The PDK used here is ASAP7 with modified .lib files: the timing, capacitance and power values were changed, while the .lef, .gds and wire RC files are unchanged. All results below are for the modified .lib, and differ from what the original PDK gives.

===== src/rtl/nes_pkg.sv =====
// Shared definitions for the NES controller responder: button indices, FSM encoding, frame size.
package nes_pkg;

  localparam int unsigned NES_BITS = 8;

  localparam int unsigned BTN_A      = 0;
  localparam int unsigned BTN_B      = 1;
  localparam int unsigned BTN_SELECT = 2;
  localparam int unsigned BTN_START  = 3;
  localparam int unsigned BTN_UP     = 4;
  localparam int unsigned BTN_DOWN   = 5;
  localparam int unsigned BTN_LEFT   = 6;
  localparam int unsigned BTN_RIGHT  = 7;

  typedef enum logic [1:0] {
    IDLE  = 2'd0,
    LOAD  = 2'd1,
    SHIFT = 2'd2
  } nes_state_e;

endpackage


===== src/rtl/nes_sync_edge.sv =====
// Multi-flop synchronizer for one asynchronous input with rise/fall detection against the
// previous synchronized value.
module nes_sync_edge #(
  parameter int unsigned STAGES = 2
) (
  input  logic clk,
  input  logic rst_n,
  input  logic i_async,
  output logic o_level,
  output logic o_rise,
  output logic o_fall
);

  logic [STAGES-1:0] r_sync;
  logic              r_prev;

  always_ff @(posedge clk) begin
    if (!rst_n) begin
      r_sync <= '0;
      r_prev <= 1'b0;
    end else begin
      r_sync <= {r_sync[STAGES-2:0], i_async};
      r_prev <= r_sync[STAGES-1];
    end
  end

  assign o_level = r_sync[STAGES-1];
  assign o_rise  = r_sync[STAGES-1] & ~r_prev;
  assign o_fall  = ~r_sync[STAGES-1] & r_prev;

endmodule


===== src/rtl/nes_pad_responder.sv =====
// NES controller emulation: latches synchronized buttons and shifts them out on the host clock.
// Optional autofire on A/B is built when NES_PAD_TURBO_EN is defined (adds the turbo_en port).
module nes_pad_responder
  import nes_pkg::*;
#(
  parameter int unsigned SYNC_STAGES    = 2,
  parameter int unsigned TIMEOUT_CYCLES = 4096,
  parameter int unsigned TURBO_PERIOD   = 4
) (
  input  logic                clk,
  input  logic                rst_n,
  input  logic [NES_BITS-1:0] buttons,
  input  logic                nes_latch,
  input  logic                nes_clk,
  output logic                nes_data,
  output logic                busy,
  output logic                frame_done
`ifdef NES_PAD_TURBO_EN
  ,
  input  logic [1:0]          turbo_en
`endif
);

  localparam int unsigned BIT_W = $clog2(NES_BITS);
  localparam int unsigned TMO_W = (TIMEOUT_CYCLES > 1) ? $clog2(TIMEOUT_CYCLES) : 1;

  logic w_latch_lvl, w_latch_rise, w_latch_fall;
  logic w_clk_lvl, w_clk_rise, w_clk_fall;

  nes_sync_edge #(
    .STAGES (SYNC_STAGES)
  ) u_sync_latch (
    .clk     (clk),
    .rst_n   (rst_n),
    .i_async (nes_latch),
    .o_level (w_latch_lvl),
    .o_rise  (w_latch_rise),
    .o_fall  (w_latch_fall)
  );

  nes_sync_edge #(
    .STAGES (SYNC_STAGES)
  ) u_sync_clk (
    .clk     (clk),
    .rst_n   (rst_n),
    .i_async (nes_clk),
    .o_level (w_clk_lvl),
    .o_rise  (w_clk_rise),
    .o_fall  (w_clk_fall)
  );

  logic [NES_BITS-1:0] r_btn_sync [SYNC_STAGES];
  logic [NES_BITS-1:0] w_btn;
  logic [NES_BITS-1:0] w_load;

  always_ff @(posedge clk) begin
    if (!rst_n) begin
      for (int i = 0; i < int'(SYNC_STAGES); i++) r_btn_sync[i] <= '0;
    end else begin
      r_btn_sync[0] <= buttons;
      for (int i = 1; i < int'(SYNC_STAGES); i++) r_btn_sync[i] <= r_btn_sync[i-1];
    end
  end

  assign w_btn = r_btn_sync[SYNC_STAGES-1];

`ifdef NES_PAD_TURBO_EN
  localparam int unsigned TRB_W = (TURBO_PERIOD > 1) ? $clog2(TURBO_PERIOD) : 1;

  logic [TRB_W-1:0] r_turbo_cnt;
  logic             r_phase;
  logic             w_phase_eff;

  // Phase flips on the first latch of each group so the first group reads pressed.
  always_ff @(posedge clk) begin
    if (!rst_n) begin
      r_turbo_cnt <= '0;
      r_phase     <= 1'b0;
    end else if (w_latch_rise) begin
      if (r_turbo_cnt == '0) r_phase <= ~r_phase;
      r_turbo_cnt <= (r_turbo_cnt == TRB_W'(TURBO_PERIOD - 1)) ? '0 : r_turbo_cnt + 1'b1;
    end
  end

  assign w_phase_eff = (w_latch_rise && r_turbo_cnt == '0) ? ~r_phase : r_phase;

  always_comb begin
    w_load = w_btn;
    if (!w_phase_eff) begin
      if (turbo_en[0]) w_load[BTN_A] = 1'b0;
      if (turbo_en[1]) w_load[BTN_B] = 1'b0;
    end
  end

  logic w_unused;
  assign w_unused = ^{w_clk_lvl, w_clk_fall};
`else
  assign w_load = w_btn;

  logic w_unused;
  assign w_unused = ^{w_clk_lvl, w_clk_fall, w_latch_rise};
`endif

  nes_state_e          r_state, w_state_nxt;
  logic [NES_BITS-1:0] r_shift, w_shift_nxt;
  logic [BIT_W-1:0]    r_bit, w_bit_nxt;
  logic [TMO_W-1:0]    r_tmo, w_tmo_nxt;
  logic                r_data, w_data_nxt;
  logic                r_done, w_done_nxt;

  always_ff @(posedge clk) begin
    if (!rst_n) begin
      r_state <= IDLE;
      r_shift <= '0;
      r_bit   <= '0;
      r_tmo   <= '0;
      r_data  <= 1'b1;
      r_done  <= 1'b0;
    end else begin
      r_state <= w_state_nxt;
      r_shift <= w_shift_nxt;
      r_bit   <= w_bit_nxt;
      r_tmo   <= w_tmo_nxt;
      r_data  <= w_data_nxt;
      r_done  <= w_done_nxt;
    end
  end

  always_comb begin
    w_state_nxt = r_state;
    w_shift_nxt = r_shift;
    w_bit_nxt   = r_bit;
    w_tmo_nxt   = r_tmo;
    w_done_nxt  = 1'b0;

    // Latch high overrides everything, including a coincident host clock edge.
    if (w_latch_lvl) begin
      w_state_nxt = LOAD;
      w_shift_nxt = w_load;
      w_bit_nxt   = '0;
      w_tmo_nxt   = '0;
    end else begin
      unique case (r_state)
        IDLE: begin
          w_bit_nxt = '0;
          w_tmo_nxt = '0;
        end
        LOAD: begin
          w_state_nxt = w_latch_fall ? SHIFT : IDLE;
          w_bit_nxt   = '0;
          w_tmo_nxt   = '0;
        end
        SHIFT: begin
          if (w_clk_rise) begin
            w_shift_nxt = {1'b0, r_shift[NES_BITS-1:1]};
            w_tmo_nxt   = '0;
            if (r_bit == BIT_W'(NES_BITS - 1)) begin
              w_state_nxt = IDLE;
              w_bit_nxt   = '0;
              w_done_nxt  = 1'b1;
            end else begin
              w_bit_nxt = r_bit + 1'b1;
            end
          end else if (r_tmo == TMO_W'(TIMEOUT_CYCLES - 1)) begin
            w_state_nxt = IDLE;
            w_bit_nxt   = '0;
            w_tmo_nxt   = '0;
          end else begin
            w_tmo_nxt = r_tmo + 1'b1;
          end
        end
        default: begin
          w_state_nxt = IDLE;
          w_bit_nxt   = '0;
          w_tmo_nxt   = '0;
        end
      endcase
    end

    w_data_nxt = (w_state_nxt == IDLE) ? 1'b1 : ~w_shift_nxt[0];
  end

  assign nes_data   = r_data;
  assign busy       = (r_state == SHIFT);
  assign frame_done = r_done;

endmodule


===== config.mk =====
export PLATFORM = asap7
export DESIGN_NAME = nes_pad_responder
export DESIGN_NICKNAME = d
export VERILOG_FILES = /design/src/rtl/nes_pkg.sv /design/src/rtl/nes_sync_edge.sv /design/src/rtl/nes_pad_responder.sv
export SDC_FILE = /design/constraint.sdc
export NUM_CORES = 1
export LEC_CHECK = 0
export ABC_CLOCK_PERIOD_IN_PS = 780
export BUFFER_PORTS_ARGS = -buffer_cell BUFx2_ASAP7_75t_R
export CAP_MARGIN = 40
export CELL_PAD_IN_SITES_DETAIL_PLACEMENT = 2
export CELL_PAD_IN_SITES_GLOBAL_PLACEMENT = 2
export CORE_ASPECT_RATIO = 1.5
export CORE_MARGIN = 0.75
export CORE_UTILIZATION = 40
export CORNER = WC
export CTS_CLUSTER_DIAMETER = 5
export DETAILED_ROUTE_END_ITERATION = 16
export PLACE_DENSITY_LB_ADDON = 0.12
export SETUP_SLACK_MARGIN = 40.0
export SLEW_MARGIN = 30
export SYNTH_ARGS = -nofsm -noshare
export SYNTH_HDL_FRONTEND = slang
export SYNTH_HIERARCHICAL = 1
export SYNTH_MINIMUM_KEEP_SIZE = 0
export SYNTH_SLANG_ARGS = --single-unit
export WC_NLDM_LIB_FILES = /design/modified/asap7sc7p5t_AO_RVT_SS_nldm_211120.lib /design/modified/asap7sc7p5t_INVBUF_RVT_SS_nldm_220122.lib /design/modified/asap7sc7p5t_OA_RVT_SS_nldm_211120.lib /design/modified/asap7sc7p5t_SIMPLE_RVT_SS_nldm_211120.lib /design/modified/asap7sc7p5t_SEQ_RVT_SS_nldm_220123.lib

===== constraint.sdc =====
# times in ps, capacitances in fF
create_clock -name clk -period 780 [get_ports clk]
set_input_delay 78 -clock clk [delete_from_list [all_inputs] [get_ports clk]]
set_output_delay 78 -clock clk [all_outputs]
set_load 10 [all_outputs]

===== asap7_excerpts/config.mk =====
# From asap7/config.mk (excerpt)
# The design's config.mk overrides what is set with ?=.
export DONT_USE_CELLS          = *x1p*_ASAP7* *xp*_ASAP7*
export DONT_USE_CELLS          += SDF* ICG*
export IO_PLACER_H             ?= M4
export IO_PLACER_V             ?= M5
export MIN_ROUTING_LAYER       ?= M2
export MIN_CLK_ROUTING_LAYER   ?= M4
export MAX_ROUTING_LAYER       ?= M7

===== asap7_excerpts/tech.lef =====
# From asap7/lef/asap7_tech_1x_201209.lef (excerpt)
LAYER M1
  TYPE ROUTING ;
  DIRECTION VERTICAL ;
  PITCH 0.036 ;
  WIDTH 0.018 ;
END M1
LAYER M2
  TYPE ROUTING ;
  DIRECTION HORIZONTAL ;
  WIDTH 0.018 ;
  PITCH 0.045 0.036 ;
END M2
LAYER M3
  TYPE ROUTING ;
  DIRECTION VERTICAL ;
  PITCH 0.036 ;
  WIDTH 0.018 ;
END M3
LAYER M4
  TYPE ROUTING ;
  DIRECTION HORIZONTAL ;
  PITCH 0.048 ;
  WIDTH 0.024 ;
END M4
LAYER M5
  TYPE ROUTING ;
  DIRECTION VERTICAL ;
  PITCH 0.048 ;
  WIDTH 0.024 ;
END M5
LAYER M6
  TYPE ROUTING ;
  DIRECTION HORIZONTAL ;
  PITCH 0.064 ;
  WIDTH 0.032 ;
END M6
LAYER M7
  TYPE ROUTING ;
  DIRECTION VERTICAL ;
  PITCH 0.064 ;
  WIDTH 0.032 ;
  TYPE ROUTING ;
  DIRECTION VERTICAL ;
END M7
# From asap7/lef/asap7sc7p5t_28_R_1x_220121a.lef (excerpt)
SITE asap7sc7p5t
  CLASS CORE ;
  SIZE 0.054 BY 0.270 ;
END asap7sc7p5t

===== asap7_excerpts/setRC.tcl =====
# From asap7/setRC.tcl (excerpt)
# kohm/um and fF/um, for estimates until the routed wires are extracted.
set_layer_rc -layer M2 -resistance 4.62311E-02 -capacitance 1.84542E-01
set_layer_rc -layer M3 -resistance 3.63251E-02 -capacitance 1.53955E-01
set_layer_rc -layer M4 -resistance 2.03083E-02 -capacitance 1.89434E-01
set_layer_rc -layer M5 -resistance 1.93005E-02 -capacitance 1.71593E-01
set_layer_rc -layer M6 -resistance 1.18619E-02 -capacitance 1.76146E-01
set_layer_rc -layer M7 -resistance 1.25311E-02 -capacitance 1.47030E-01
set_wire_rc -signal -resistance 3.23151E-02 -capacitance 1.73323E-01
set_wire_rc -clock -resistance 5.13971E-02 -capacitance 1.44549E-01

===== asap7_excerpts/modified/cells.lib =====
/* Modified .lib (not the original ASAP7 values) */
/* An excerpt, not the whole library; the values are the modified ones that the flow read. Cells:
   for some kinds of gate, the type with the most instances after synthesis of the first run. Some
   cells of the worst setup path after synthesis of the first run are included. Delay tables are
   given for some arcs of that path, cut to the rows and columns near its slews and loads. Further
   tables are examples, with their first few index points only. All files have the units and
   conditions of the first. Other cells, attributes and tables are omitted. */
/* /design/modified/asap7sc7p5t_AO_RVT_SS_nldm_211120.lib (modified) */
library (asap7sc7p5t_AO_RVT_SS_nldm_211120) {
  delay_model : table_lookup;
  capacitive_load_unit (1,ff);
  leakage_power_unit : "1pW";
  time_unit : "1ps";
  voltage_unit : "1V";
  nom_voltage : 0.63;
  lu_table_template (delay_template_7x7_x1) {
    variable_1 : input_net_transition;
    variable_2 : total_output_net_capacitance;
  }
  cell (AOI211x1_ASAP7_75t_R) {
    area : 0.17496;
    leakage_power () {
      value : 987.359;
    }
    pin (Y) {
      direction : output;
      function : "(!A1 * !B * !C) + (!A2 * !B * !C)";
      timing () {
        related_pin : "A2";
        timing_sense : negative_unate;
        timing_type : combinational;
        cell_rise (delay_template_7x7_x1) {
          index_1 ("10, 20, 40, 80");
          index_2 ("1.44, 2.88");
          values ( \
            "22.7889, 33.9319", \
            "24.4861, 35.685", \
            "27.4684, 38.6977", \
            "31.3417, 43.9271" \
          );
        }
      }
    }
    pin (A1) {
      direction : input;
      capacitance : 0.775946;
    }
    pin (A2) {
      direction : input;
      capacitance : 0.859719;
    }
    pin (B) {
      direction : input;
      capacitance : 0.836518;
    }
    pin (C) {
      direction : input;
      capacitance : 0.922497;
    }
  }
}
/* /design/modified/asap7sc7p5t_INVBUF_RVT_SS_nldm_220122.lib (modified) */
library (asap7sc7p5t_INVBUF_RVT_SS_nldm_211120) {
  lu_table_template (delay_template_7x7_x1) {
    variable_1 : input_net_transition;
    variable_2 : total_output_net_capacitance;
  }
  cell (BUFx2_ASAP7_75t_R) {
    area : 0.0729;
    leakage_power () {
      value : 1225.84;
    }
    pin (Y) {
      direction : output;
      function : "A";
      timing () {
        related_pin : "A";
        timing_sense : positive_unate;
        timing_type : combinational;
        cell_rise (delay_template_7x7_x1) {
          index_1 ("5, 10, 20");
          index_2 ("1.44, 2.88, 5.76");
          values ( \
            "15.3765, 18.714, 24.8002", \
            "16.5716, 19.9241, 25.9477", \
            "18.8351, 22.1574, 28.2491" \
          );
        }
      }
    }
    pin (A) {
      direction : input;
      capacitance : 0.55715;
    }
  }
  cell (INVx1_ASAP7_75t_R) {
    area : 0.04374;
    leakage_power () {
      value : 636.442;
    }
    pin (Y) {
      direction : output;
      function : "!A";
      timing () {
        related_pin : "A";
        timing_sense : negative_unate;
        timing_type : combinational;
        cell_fall (delay_template_7x7_x1) {
          index_1 ("10, 20");
          index_2 ("1.44, 2.88, 5.76");
          values ( \
            "10.1062, 15.3835, 25.8068", \
            "12.9474, 18.194, 28.6645" \
          );
        }
      }
    }
    pin (A) {
      direction : input;
      capacitance : 0.596129;
    }
  }
}
/* /design/modified/asap7sc7p5t_OA_RVT_SS_nldm_211120.lib (modified) */
library (asap7sc7p5t_OA_RVT_SS_nldm_211120) {
  lu_table_template (delay_template_7x7_x1) {
    variable_1 : input_net_transition;
    variable_2 : total_output_net_capacitance;
  }
  cell (OA21x2_ASAP7_75t_R) {
    area : 0.10206;
    leakage_power () {
      value : 1397.58;
    }
    pin (Y) {
      direction : output;
      function : "(A1 * B) + (A2 * B)";
      timing () {
        related_pin : "A1";
        timing_sense : positive_unate;
        timing_type : combinational;
        cell_rise (delay_template_7x7_x1) {
          index_1 ("5, 10");
          index_2 ("1.44, 2.88");
          values ( \
            "15.4006, 18.3597", \
            "16.1815, 19.1447" \
          );
        }
      }
    }
    pin (A1) {
      direction : input;
      capacitance : 0.538655;
    }
    pin (A2) {
      direction : input;
      capacitance : 0.57007;
    }
    pin (B) {
      direction : input;
      capacitance : 0.558188;
    }
  }
}
/* /design/modified/asap7sc7p5t_SIMPLE_RVT_SS_nldm_211120.lib (modified) */
library (asap7sc7p5t_SIMPLE_RVT_SS_nldm_211120) {
  lu_table_template (delay_template_7x7_x1) {
    variable_1 : input_net_transition;
    variable_2 : total_output_net_capacitance;
  }
  power_lut_template (power_template_7x7_x1) {
    variable_1 : input_transition_time;
    variable_2 : total_output_net_capacitance;
  }
  cell (AND2x2_ASAP7_75t_R) {
    area : 0.08748;
    leakage_power () {
      value : 2100.37;
    }
    pin (Y) {
      direction : output;
      function : "(A * B)";
      internal_power () {
        related_pin : "B";
        rise_power (power_template_7x7_x1) {
          index_1 ("5, 10");
          index_2 ("1.44, 2.88, 5.76");
          values ( \
            "0.184668, 0.192714, 0.19986", \
            "0.18241, 0.189923, 0.197264" \
          );
        }
      }
    }
    pin (A) {
      direction : input;
      capacitance : 0.398271;
    }
    pin (B) {
      direction : input;
      capacitance : 0.436445;
    }
  }
  cell (AND2x4_ASAP7_75t_R) {
    area : 0.1458;
    pin (Y) {
      direction : output;
      function : "(A * B)";
      timing () {
        related_pin : "B";
        timing_sense : positive_unate;
        timing_type : combinational;
        cell_rise (delay_template_7x7_x1) {
          index_1 ("10, 20");
          index_2 ("2.88, 5.76");
          values ( \
            "15.8878, 19.036", \
            "17.7563, 20.8944" \
          );
        }
      }
    }
    pin (A) {
      direction : input;
      capacitance : 0.848004;
    }
    pin (B) {
      direction : input;
      capacitance : 0.814237;
    }
  }
  cell (NAND2x1_ASAP7_75t_R) {
    area : 0.08748;
    leakage_power () {
      value : 571.144;
    }
    pin (Y) {
      direction : output;
      function : "(!A) + (!B)";
      timing () {
        related_pin : "A";
        timing_sense : negative_unate;
        timing_type : combinational;
        cell_rise (delay_template_7x7_x1) {
          index_1 ("5, 10, 20");
          index_2 ("0.72, 1.44");
          values ( \
            "13.7375, 18.0935", \
            "15.2465, 19.6399", \
            "18.4932, 22.8599" \
          );
        }
      }
    }
    pin (A) {
      direction : input;
      capacitance : 0.878654;
    }
    pin (B) {
      direction : input;
      capacitance : 0.878222;
    }
  }
  cell (NOR2x1_ASAP7_75t_R) {
    area : 0.08748;
    leakage_power () {
      value : 865.619;
    }
    pin (Y) {
      direction : output;
      function : "(!A * !B)";
      timing () {
        related_pin : "A";
        timing_sense : negative_unate;
        timing_type : combinational;
        cell_rise (delay_template_7x7_x1) {
          index_1 ("5, 10, 20");
          index_2 ("0.72, 1.44, 2.88");
          values ( \
            "10.598, 14.132, 21.1231", \
            "11.8384, 15.3987, 22.4184", \
            "13.9857, 17.5726, 24.635" \
          );
        }
      }
      internal_power () {
        related_pin : "B";
        rise_power (power_template_7x7_x1) {
          index_1 ("5, 10, 20");
          index_2 ("0.72, 1.44, 2.88");
          values ( \
            "0.22741, 0.23072, 0.232537", \
            "0.221313, 0.225283, 0.228604", \
            "0.216394, 0.219624, 0.224582" \
          );
        }
      }
    }
    pin (A) {
      direction : input;
      capacitance : 1.12825;
    }
    pin (B) {
      direction : input;
      capacitance : 1.14678;
    }
  }
  cell (OR2x2_ASAP7_75t_R) {
    area : 0.08748;
    pin (Y) {
      direction : output;
      function : "(A) + (B)";
      timing () {
        related_pin : "A";
        timing_sense : positive_unate;
        timing_type : combinational;
        cell_rise (delay_template_7x7_x1) {
          index_1 ("10, 20, 40");
          index_2 ("1.44, 2.88");
          values ( \
            "18.1875, 21.6347", \
            "20.5077, 23.946", \
            "25.1166, 28.5333" \
          );
        }
      }
    }
    pin (A) {
      direction : input;
      capacitance : 0.421;
    }
    pin (B) {
      direction : input;
      capacitance : 0.433271;
    }
  }
  cell (OR3x1_ASAP7_75t_R) {
    area : 0.08748;
    leakage_power () {
      value : 1021.48;
    }
    pin (Y) {
      direction : output;
      function : "(A) + (B) + (C)";
    }
    pin (A) {
      direction : input;
      capacitance : 0.488769;
    }
    pin (B) {
      direction : input;
      capacitance : 0.454704;
    }
    pin (C) {
      direction : input;
      capacitance : 0.455167;
    }
  }
  cell (XOR2x2_ASAP7_75t_R) {
    area : 0.16038;
    leakage_power () {
      value : 2600.31;
    }
    pin (Y) {
      direction : output;
      function : "(A * !B) + (!A * B)";
      timing () {
        related_pin : "A";
        timing_sense : positive_unate;
        timing_type : combinational;
        when : "!B";
        cell_rise (delay_template_7x7_x1) {
          index_1 ("5, 10");
          index_2 ("1.44, 2.88");
          values ( \
            "22.0297, 26.1015", \
            "23.0011, 27.0642" \
          );
        }
      }
    }
    pin (A) {
      direction : input;
      capacitance : 0.728639;
    }
    pin (B) {
      direction : input;
      capacitance : 0.774994;
    }
  }
}
/* /design/modified/asap7sc7p5t_SEQ_RVT_SS_nldm_220123.lib (modified) */
library (asap7sc7p5t_SEQ_RVT_SS_nldm_220123) {
  lu_table_template (delay_template_7x7) {
    variable_1 : input_net_transition;
    variable_2 : total_output_net_capacitance;
  }
  power_lut_template (passive_power_template_7x1) {
    variable_1 : input_transition_time;
  }
  cell (DFFHQNx1_ASAP7_75t_R) {
    area : 0.2916;
    leakage_power () {
      value : 3148.24;
    }
    pin (QN) {
      direction : output;
      function : "IQN";
      timing () {
        related_pin : "CLK";
        timing_sense : non_unate;
        timing_type : rising_edge;
        cell_fall (delay_template_7x7) {
          index_1 ("5, 10, 20");
          index_2 ("1.44, 2.88, 5.76");
          values ( \
            "72.6164, 84.9096, 102.807", \
            "74.3165, 86.622, 104.524", \
            "77.7182, 90.0148, 107.924" \
          );
        }
      }
    }
    pin (CLK) {
      direction : input;
      capacitance : 0.393041;
      internal_power () {
        when : "(!D * !QN)";
        fall_power (passive_power_template_7x1) {
          index_1 ("5, 10, 20");
          values ( \
            "0.636336, 0.633371, 0.627594" \
          );
        }
      }
    }
    pin (D) {
      direction : input;
      capacitance : 0.461759;
    }
    ff (IQN,IQNN) {
      clocked_on : "CLK";
      next_state : "!D";
    }
  }
}

The following results are with the modified .lib, not the original.
# ---- Cells and area after synthesis of the first run, for the excerpt's cell types
# cell_type n area_um2
set synth_cells_by_type {}
lappend synth_cells_by_type {DFFHQNx1 49 14.288}
lappend synth_cells_by_type {AND2x2 16 1.400}
lappend synth_cells_by_type {NOR2x1 16 1.400}
lappend synth_cells_by_type {INVx1 11 0.481}
lappend synth_cells_by_type {AND2x4 9 1.312}
lappend synth_cells_by_type {AOI211x1 7 1.225}
lappend synth_cells_by_type {OA21x2 7 0.714}
lappend synth_cells_by_type {NAND2x1 7 0.612}
lappend synth_cells_by_type {OR3x1 6 0.525}
lappend synth_cells_by_type {BUFx2 6 0.437}
lappend synth_cells_by_type {XOR2x2 3 0.481}
lappend synth_cells_by_type {OR2x2 3 0.262}
lappend synth_cells_by_type {{other types (15)} 44 4.826}
lappend synth_cells_by_type {total 184 27.964}

# ---- Cell delays on the worst setup path before layout of the first run
# Ideal clock, no wire load.
dict set report synth_launch {
  path_type {register to register}
  launch_clock_arrival_ps 0.0
}
# cell_type arc edge_in_out input_slew_ps fanout load_cap_fF cell_delay_ps
set synth_path_arcs {}
lappend synth_path_arcs {DFFHQNx1 CLK->QN rise->fall 0.0 1 2.78 82.3}
lappend synth_path_arcs {INVx5 A->Y fall->rise 50.7 3 3.97 16.3}
lappend synth_path_arcs {AND2x4 B->Y rise->rise 19.2 10 4.73 19.6}
lappend synth_path_arcs {INVx1 A->Y rise->fall 14.2 6 3.07 17.2}
lappend synth_path_arcs {OR3x1 C->Y fall->fall 24.9 1 0.56 29.4}
lappend synth_path_arcs {BUFx2 A->Y fall->fall 11.2 8 6.39 27.7}
lappend synth_path_arcs {AOI211x1 A2->Y fall->rise 24.3 2 1.44 25.1}
lappend synth_path_arcs {OR2x2 A->Y rise->rise 37.1 1 0.56 22.3}
lappend synth_path_arcs {BUFx2 A->Y rise->rise 7.6 1 0.46 13.7}
dict set report synth_capture {
  t_arrival_ps 253.8
  required_time_ps 755.2
  path_slack_ps 501.4
}

The following results are with the modified .lib, not the original.
==> key figures, run 1 <==
Critical path
  • CP Launch Type: register
  • Reg2Reg Launch Point: u_sync_clk/r_sync[1]$_SDFF_PN0_
  • Worst Setup SP: r_state[1]$_SDFF_PN0_
  • Slowest-stage cell, CP: DFFHQNx1
  • Data required time of the worst path: 702 ps
  • CP cell instances: INVx1, AND2x2, BUFx2
  • Setup crit end kind: primary output
  • Crit-path max FO: 9
  • CP Class: reg2out
  • Worst path max stage delay: 91 ps
  • Crit path DAT: 241 ps

Cells and area
  • Post-Layout Cell Count: 269
  • Layout cell share with drive strength beyond 1: 39.5%
  • Number of inserted diodes: 0
  • Fillers: 423
  • Nets: 207
  • Finished Core Util: 45.6%
  • P&R area growth vs syn: 11.1%

Clocking
  • Num CTS Buffers: 5
  • CTS root buffer: BUFx2
  • Clock-pin slew on the worst setup and hold paths: 38 ps
  • Post-CTS Setup Bufs: 0
  • Worst-Skew Late Latency: 50 ps
  • Post-CTS resize count: 0
  • Clock buffer depth: 2
  • CTS tree: built
  • Num Clock Sinks: 49
  • Hold-fix buffers, CTS: 0
  • CTS H-tree lvls: 2

Die
  • DIE HEIGHT: 11.7 um
  • IO Count: 15
  • Die ar.: 96.9 sq um
  • Width of the die: 8.29 um
  • Core area: 67.4 sq um
  • Initial Util: 41.0%
  • # rows: 37

STA
  • Slew HR: 63.5%
  • RSZ-0062 raised after global routing: no
  • Tcrit/Tclk final: 40.8%
  • Min Tclk post-route: 319 ps
  • Slew Viols, Final: 0
  • Setup-failing EPs final: 0
  • Hold Vio Cnt, Final: 0
  • Achievable Freq: 3.14 GHz
  • Skew final: 5.29 ps
  • Least-Margin Pin Slew: 117 ps
  • Setup tns final: 0 ps

Synthesis
  • Syn Std Cell Area: 27.7 sq um
  • Mean post-synth cell area: 0.152 sq um
  • Synthesis Warnings: 34
  • Mapped Cells: 182
  • Syn_nets: 194

Routing
  • Vias: 1499
  • Antenna viol nets, final: 0
  • Routed vias/inst: 5.57
  • Pre-antenna DRT Iters: 2
  • Final WL: 399 um
  • DRC violations left: 0
  • WL/cell: 1.48 um
  • DRT iter0 DRCs: 19

Hold path
  • Worst hold path type: in2reg
  • Hold Crit Start: buttons[1]

Run
  • Max-Cap Viols: 0

Outcome
  • Status: complete, no violations

Global routing
  • Vias in the first global route: 1645
  • GRT Util Overall: 5.64%
  • Largest net degree at the start of global routing: 28
  • First-pass GRT wire length: 688 um
  • Grt total ovfl: 0

Power
  • Total power: 117 uW
  • Worst VDD drop: 0.854 mV
  • P_leak: 323 nW
  • Pwr dens: 3800 nW/um^2

Place
  • Dpl cells: 262
  • Post-DP HPWL: 301 um
  • # port buffers: 14
  • GPL Wtd Cong: 0.516
==> cells in the final DEF (no fill, tap or decap), drive strengths merged <==
cell / count
AO22: 1
NOR2: 17
XOR2: 3
DFFHQN: 49
OAI22: 1
OAI21: 4
AND2: 24
OR4: 5
AND3: 9
AND4: 10
OA211: 4
AOI211: 7
BUF: 20
OA21: 7
INV: 15
NAND2: 7
OR3: 7
OR2: 5
==> worst paths after layout <==
path	cells past startpoint	end	slack [ps]
worst max-delay path	3	busy	461
worst min-delay path	2	r_btn_sync[0][1]$_SDFF_PN0_	31
worst max register to register	6	r_shift[0]$_SDFF_PN0_	500
worst min register to register	1	r_btn_sync[0][10]$_SDFF_PN0_	65
==> per-stage QoR <==
stage	setup WS, ps	hold WS (ps)	cell area, sq um
after floorplan	506	64.5	27.7
after global placement	506	65.0	30.1
final	461	31.4	30.7
after global routing	446	25.3	30.7
after detailed placement	499	65.8	30.1
after CTS	458	29.7	30.7
==> worst max-delay path, delay by kind of cell, from the launching register on <==
family | cells | cell delay [ps]
buffers and inverters | 2 | 74
DFF | 1 | 91
and+or+nand+nor | 1 | 24
==> layer usage <==
| layer | global-route usage [%] | up-vias | routed length [um] |
|---|---|---|---|
| M1 | - | 631 | - |
| M2 | 9.07 | 821 | 142 |
| M3 | 13.7 | 34 | 226 |
| M4 | 2.00 | 13 | 17 |
| M5 | 2.33 | 0 | 12 |
| M6 | 0 | 0 | 0 |
| M7 | 0 | - | 0 |
==> where the power goes <==
part	switching [mW]	leakage, nW	internal, mW
clock	0.0163	6.48	0.0110
combinational	0.00211	187	0.00261
sequential	0.000743	130	0.0837
==> cell type report <==
cell class              count  area, sq um  share of cell area [%]
flip-flops and latches     49         14.3                    46.5
inverters                  14        0.744                    2.42
clock inverters             1       0.0875                   0.284
well taps                  74         2.16                    7.02
clock buffers               6        0.539                    1.75
multi-input cells         111         11.9                    38.7
repair buffers             14         1.02                    3.32
==> registers in the layout (all words and copies together) (netlist names), 2 cells and up <==
name                 count
r_bit                    3
u_sync_clk/r_sync        2
u_sync_latch/r_sync      2
r_shift                  8
r_tmo                   12
r_btn_sync              16
r_state                  2
No activity file was read; power rests on OpenSTA's default activity.
==> run 2: changes to the inputs <==
--- a/config.mk
+++ b/config.mk
@@ -5,14 +5,15 @@
 export SDC_FILE = /design/constraint.sdc
 export NUM_CORES = 1
 export LEC_CHECK = 0
-export ABC_CLOCK_PERIOD_IN_PS = 780
+export ABC_AREA = 1
+export ABC_CLOCK_PERIOD_IN_PS = 270
 export BUFFER_PORTS_ARGS = -buffer_cell BUFx2_ASAP7_75t_R
 export CAP_MARGIN = 40
 export CELL_PAD_IN_SITES_DETAIL_PLACEMENT = 2
 export CELL_PAD_IN_SITES_GLOBAL_PLACEMENT = 2
 export CORE_ASPECT_RATIO = 1.5
 export CORE_MARGIN = 0.75
-export CORE_UTILIZATION = 40
+export CORE_UTILIZATION = 37
 export CORNER = WC
 export CTS_CLUSTER_DIAMETER = 5
 export DETAILED_ROUTE_END_ITERATION = 16
==> constraint.sdc (replaced) <==
# times in ps, capacitances in fF
create_clock -name clk -period 270 [get_ports clk]
set_input_delay 27 -clock clk [delete_from_list [all_inputs] [get_ports clk]]
set_output_delay 27 -clock clk [all_outputs]
set_load 10 [all_outputs]
The following results are with the modified .lib, not the original.
==> key figures, run 2 <==
Outcome
  • Status: complete, no violations

Cells and area
  • Max reg flops: 16
  • P&R area growth vs syn: 24.7%
  • Largest reg by FF count: r_btn_sync
  • Fillers: 508
  • Post-Layout Cell Count: 343
  • Commonest non-fill, non-tap cell in the layout: BUFx2
  • Number of inserted diodes: 0
  • Final Cell Area: 35.9 sq um
  • Finished Core Util: 47.4%
  • Largest registers: r_btn_sync: 16 flops, r_tmo: 12 flops, r_shift: 8 flops
  • Nets: 277
  • Layout cell share with drive strength beyond 1: 50.9%
  • Most frequent cells in the layout: BUFx2 (62), DFFHQNx1 (49), INVx1 (26), AND2x2 (21), NOR2x1 (19)

Clocking
  • Num CTS Buffers: 5
  • Clock-pin slew on the worst setup and hold paths: 39 ps
  • CTS tree: built
  • CTS root buffer: BUFx2
  • Worst-Skew Late Latency: 52 ps
  • Num Clock Sinks: 49
  • CTS H-tree lvls: 2
  • Clock buffer depth: 2

Critical path
  • Crit-path max FO: 6
  • Worst Path Buf+Inv: 2
  • Crit path max-delay family: simple AND/OR/NAND/NOR gates
  • CP Class: reg2reg
  • Reg2Reg Setup Slack: 34 ps
  • Worst path max stage delay: 88 ps
  • Crit path DAT: 271 ps
  • WP depth: 7
  • Reg2Reg Depth: 7
  • CP Launch Type: register
  • CP cell instances: NOR2x1, AND2x2, AND3x4, NOR2x2, BUFx6f, BUFx2, AND3x1
  • Slowest-stage cell, CP: DFFHQNx1
  • Data required time of the worst path: 306 ps
  • Setup crit end kind: register

STA
  • Slew Viols, Final: 0
  • Setup-failing EPs final: 0
  • Hold Vio Cnt, Final: 0
  • Hold Worst Slack: 4.73 ps
  • Skew final: 5.39 ps
  • RSZ-0062 raised after global routing: yes
  • Least-Margin Pin Slew: 60.2 ps
  • Setup slack after layout: 34.1 ps
  • Achievable Freq: 4.24 GHz
  • Tcrit/Tclk final: 87.4%
  • Min Tclk post-route: 236 ps
  • Setup tns final: 0 ps
  • Slew HR: 81.2%

Die
  • Die ar.: 107 sq um
  • IO Count: 15
  • Core area: 75.6 sq um
  • DIE HEIGHT: 12.3 um
  • Width of the die: 8.70 um
  • Initial Util: 38.0%
  • # rows: 39

Place
  • Dpl cells: 292
  • GPL Wtd Cong: 0.513
  • Post-DP HPWL: 365 um
  • Placement-stage cell area: 31.6 sq um
  • # port buffers: 14
  • Pre-CTS WS: 26.6 ps

Global routing
  • Vias in the first global route: 1891
  • First-pass GRT wire length: 809 um
  • Grt total ovfl: 0
  • GRT Util Overall: 6.10%
  • Largest net degree at the start of global routing: 15

Power
  • Pwr dens: 9830 nW/um^2
  • Total power: 352 uW
  • Worst VDD drop: 1.95 mV
  • P_leak: 395 nW

Synthesis
  • Syn_nets: 214
  • Synthesis Warnings: 34
  • Syn Std Cell Area: 28.8 sq um
  • Mapped Cells: 202
  • Mean post-synth cell area: 0.142 sq um

Routing
  • Pre-antenna DRT Iters: 5
  • Routed vias/inst: 5.01
  • WL/cell: 1.46 um
  • DRT iter0 DRCs: 15
  • Antenna viol nets, final: 0
  • Vias: 1720
  • WL M3: 315 um
  • DRC violations left: 0
  • Wire length on M2: 157 um
  • Final WL: 502 um
  • WL M4: 15 um

Hold path
  • Worst hold stages: 3
  • Worst hold path type: in2reg

Run
  • Max-Cap Viols: 0
==> run 2: worst register-to-register path: cells and delay by family, from the launching register on <==
| kind | cells | stage delay (ps) |
|---|---|---|
| buf+inv | 2 | 34 |
| flops | 1 | 88 |
| simple gates | 5 | 98 |
==> run 2: power breakdown <==
part,switching (mW),internal [mW],total [mW]
sequential,0.00221,0.243,0.245
combinational,0.0101,0.0168,0.0271
clock,0.0482,0.0316,0.0798
total,0.0605,0.292,0.352
==> run 2: cell type report <==
cell class / count / area (sq um) / share of cell area (%)
Clock inverter: 1 / 0.0875 / 0.244
Multi-Input combinational cell: 115 / 12.2 / 34.1
Sequential cell: 49 / 14.3 / 39.9
Timing Repair Buffer: 63 / 4.91 / 13.7
Clock buffer: 6 / 0.539 / 1.50
Inverter: 31 / 1.53 / 4.27
Tap cell: 78 / 2.27 / 6.34
==> run 2: routing by layer <==
layer,vias up,share of wire [%],GRT usage (%)
M6,0,0,0
M2,923,31,8.67
M1,752,-,-
M7,-,0,0
M4,14,3.0,1.95
M3,31,63,16.2
M5,0,2.6,2.15
==> run 2: path summary, 6_finish.rpt <==
| path | endpoint | from |
|---|---|---|
| worst max register to register | r_tmo[0]$_SDFF_PP0_ | r_tmo[9]$_SDFF_PP0_ |
| worst min-delay path | u_sync_clk/r_prev$_SDFF_PN0_ | rst_n |
| worst min register to register | r_shift[0]$_SDFF_PN0_ | r_btn_sync[0][8]$_SDFF_PN0_ |
| worst max-delay path | r_tmo[0]$_SDFF_PP0_ | r_tmo[9]$_SDFF_PP0_ |
==> run 2: timing repair <==
| action | in CTS | in global routing |
|---|---|---|
| setup buffers | 9 | 14 |
| endpoints found under the hold margin | 15 | 0 |
| pin swaps | 2 | 5 |
| resized for setup | 3 | 7 |
| endpoints found under the setup margin | 20 | 18 |
| hold buffers | 21 | 0 |
==> run 3: changes to the inputs <==
--- a/config.mk
+++ b/config.mk
@@ -18,7 +18,7 @@
 export CTS_CLUSTER_DIAMETER = 5
 export DETAILED_ROUTE_END_ITERATION = 16
 export PLACE_DENSITY_LB_ADDON = 0.12
-export SETUP_SLACK_MARGIN = 40.0
+export SKIP_CTS_REPAIR_TIMING = 1
 export SLEW_MARGIN = 30
 export SYNTH_ARGS = -nofsm -noshare
 export SYNTH_HDL_FRONTEND = slang
The following results are with the modified .lib, not the original.
==> key figures, run 3 (synthesized netlist as in run 2, its figures left out) <==
Outcome
  • Status: complete, no violations

Routing
  • Vias: 1567
  • Routed vias/inst: 4.88
  • WL/cell: 1.44 um
  • WL M3: 284 um
  • Final WL: 462 um
  • Pre-antenna DRT Iters: 2
  • Antenna viol nets, final: 0
  • DRC violations left: 0
  • DRT iter0 DRCs: 20
  • WL M4: 15 um
  • Wire length on M2: 151 um

STA
  • Setup-failing EPs final: 0
  • Skew final: 5.10 ps
  • RSZ-0062 raised after global routing: no
  • Hold Worst Slack: 6.77 ps
  • Hold Vio Cnt, Final: 0
  • Achievable Freq: 4.05 GHz
  • Slew HR: 80.7%
  • Slew Viols, Final: 0
  • Least-Margin Pin Slew: 61.8 ps
  • Min Tclk post-route: 247 ps
  • Setup tns final: 0 ps
  • Tcrit/Tclk final: 91.3%

Critical path
  • Reg2Reg Depth: 7
  • Crit path max-delay family: flip-flops
  • CP Launch Type: register
  • Reg2Reg Setup Slack: 23 ps
  • CP Class: reg2reg
  • Data required time of the worst path: 303 ps
  • Crit-path max FO: 7
  • CP cell instances: INVx4, AND2x4, AND3x4, NOR2x2, INVx2, OA211x2, NOR2x2
  • Crit path DAT: 280 ps
  • Worst R2R End: r_shift[4]$_SDFFE_PN0P_
  • Worst path max stage delay: 90 ps
  • Setup crit end kind: register
  • Slowest-stage cell, CP: DFFHQNx1
  • Worst Path Buf+Inv: 2
  • Reg2Reg Launch Point: u_sync_clk/r_sync[1]$_SDFF_PN0_
  • Most used cell, CP: NOR2x2

Hold path
  • Worst hold path endpoint: u_sync_clk/r_prev$_SDFF_PN0_
  • Worst hold path type: in2reg
  • Worst hold stages: 3
  • Hold Crit Start: rst_n

Place
  • # port buffers: 14
  • GPL Wtd Cong: 0.509
  • Post-DP HPWL: 363 um
  • Placement-stage cell area: 31.6 sq um

Power
  • P_leak: 356 nW
  • Worst VDD drop: 2.99 mV
  • Pwr dens: 10400 nW/um^2

Cells and area
  • Largest reg by FF count: r_btn_sync
  • Number of inserted diodes: 0
  • Most frequent cells in the layout: DFFHQNx1 (49), BUFx2 (46), INVx1 (27), AND2x2 (23), NOR2x1 (19)
  • P&R area growth vs syn: 17.5%
  • Layout cell share with drive strength beyond 1: 46.1%
  • Finished Core Util: 44.7%
  • Fillers: 499
  • Final Cell Area: 33.8 sq um
  • Nets: 254
  • Commonest non-fill, non-tap cell in the layout: DFFHQNx1
  • Largest registers: r_btn_sync: 16 flops, r_tmo: 12 flops, r_shift: 8 flops
  • Max reg flops: 16

Clocking
  • CTS tree: built
  • Num Clock Sinks: 49
  • CTS root buffer: BUFx2
  • CTS H-tree lvls: 2
  • Worst-Skew Late Latency: 51 ps
  • Num CTS Buffers: 5
  • Clock-pin slew on the worst setup and hold paths: 39 ps
  • Clock buffer depth: 2

Global routing
  • Vias in the first global route: 1737
  • First-pass GRT wire length: 725 um
  • GRT Util Overall: 5.46%
  • Largest net degree at the start of global routing: 15
  • Grt total ovfl: 0

Die
  • Width of the die: 8.70 um
  • Initial Util: 38.0%
  • # rows: 39
  • Die ar.: 107 sq um
  • Core area: 75.6 sq um
  • IO Count: 15
  • DIE HEIGHT: 12.3 um

Run
  • Max-Cap Viols: 0
-- run 3: power breakdown --
part | internal (mW) | total, mW | leakage (nW) | switching, mW
Sequential | 0.243 | 0.245 | 130 | 0.00217
Combinational | 0.0145 | 0.0242 | 219 | 0.00942
Clock | 0.0345 | 0.0822 | 6.78 | 0.0476
-- run 3: metal layers --
layer  GRT usage, %  vias to the layer above  share of wire [%]
M1                -                      707                  -
M2             7.96                      824                 33
M3             14.3                       26                 61
M4             1.65                       10                3.2
M5             2.15                        0                2.2
M6                0                        0                  0
M7                0                        -                  0
-- run 3: how the worst max path moves through the flow --
stage,to,slack (ps),depth (start not counted),startpoint
finish,r_shift[4]$_SDFFE_PN0P_,23,7,u_sync_clk/r_sync[1]$_SDFF_PN0_
CTS,r_shift[4]$_SDFFE_PN0P_,24,7,u_sync_clk/r_sync[1]$_SDFF_PN0_
global route,r_shift[4]$_SDFFE_PN0P_,16,7,u_sync_clk/r_sync[1]$_SDFF_PN0_
detailed placement,r_shift[4]$_SDFFE_PN0P_,27,7,u_sync_clk/r_sync[1]$_SDFF_PN0_
global placement,r_tmo[11]$_SDFF_PP0_,31,6,r_tmo[6]$_SDFF_PP0_
floorplan,r_shift[4]$_SDFFE_PN0P_,25,8,u_sync_clk/r_sync[1]$_SDFF_PN0_
-- run 3: worst reg2reg max path, stage delays in order, from the launching register on --
cell and delay [ps]:
DFFHQNx1 90, INVx4 12, AND2x4 20, AND3x4 27, NOR2x2 21, INVx2 18, OA211x2 32, NOR2x2 11
-- run 3: stage by stage --
step           setup WS, ps  std cells  power (mW)
6_report               23.4        321       0.352
5_1_grt                16.1        321       0.360
4_1_cts                24.0        300       0.350
3_5_place_dp           26.8        292       0.274
3_3_place_gp           30.8        292       0.274
2_1_floorplan          25.3        202       0.271
-- run 3: final cells by class --
class	instances	area, sq um	area share, %
inverter	31	1.52	4.49
clock inverter	1	0.0729	0.216
clock buffer	7	0.612	1.81
timing repair buffer	40	2.92	8.63
tap	78	2.27	6.73
multi-input combinational	115	12.1	35.8
sequential	49	14.3	42.3
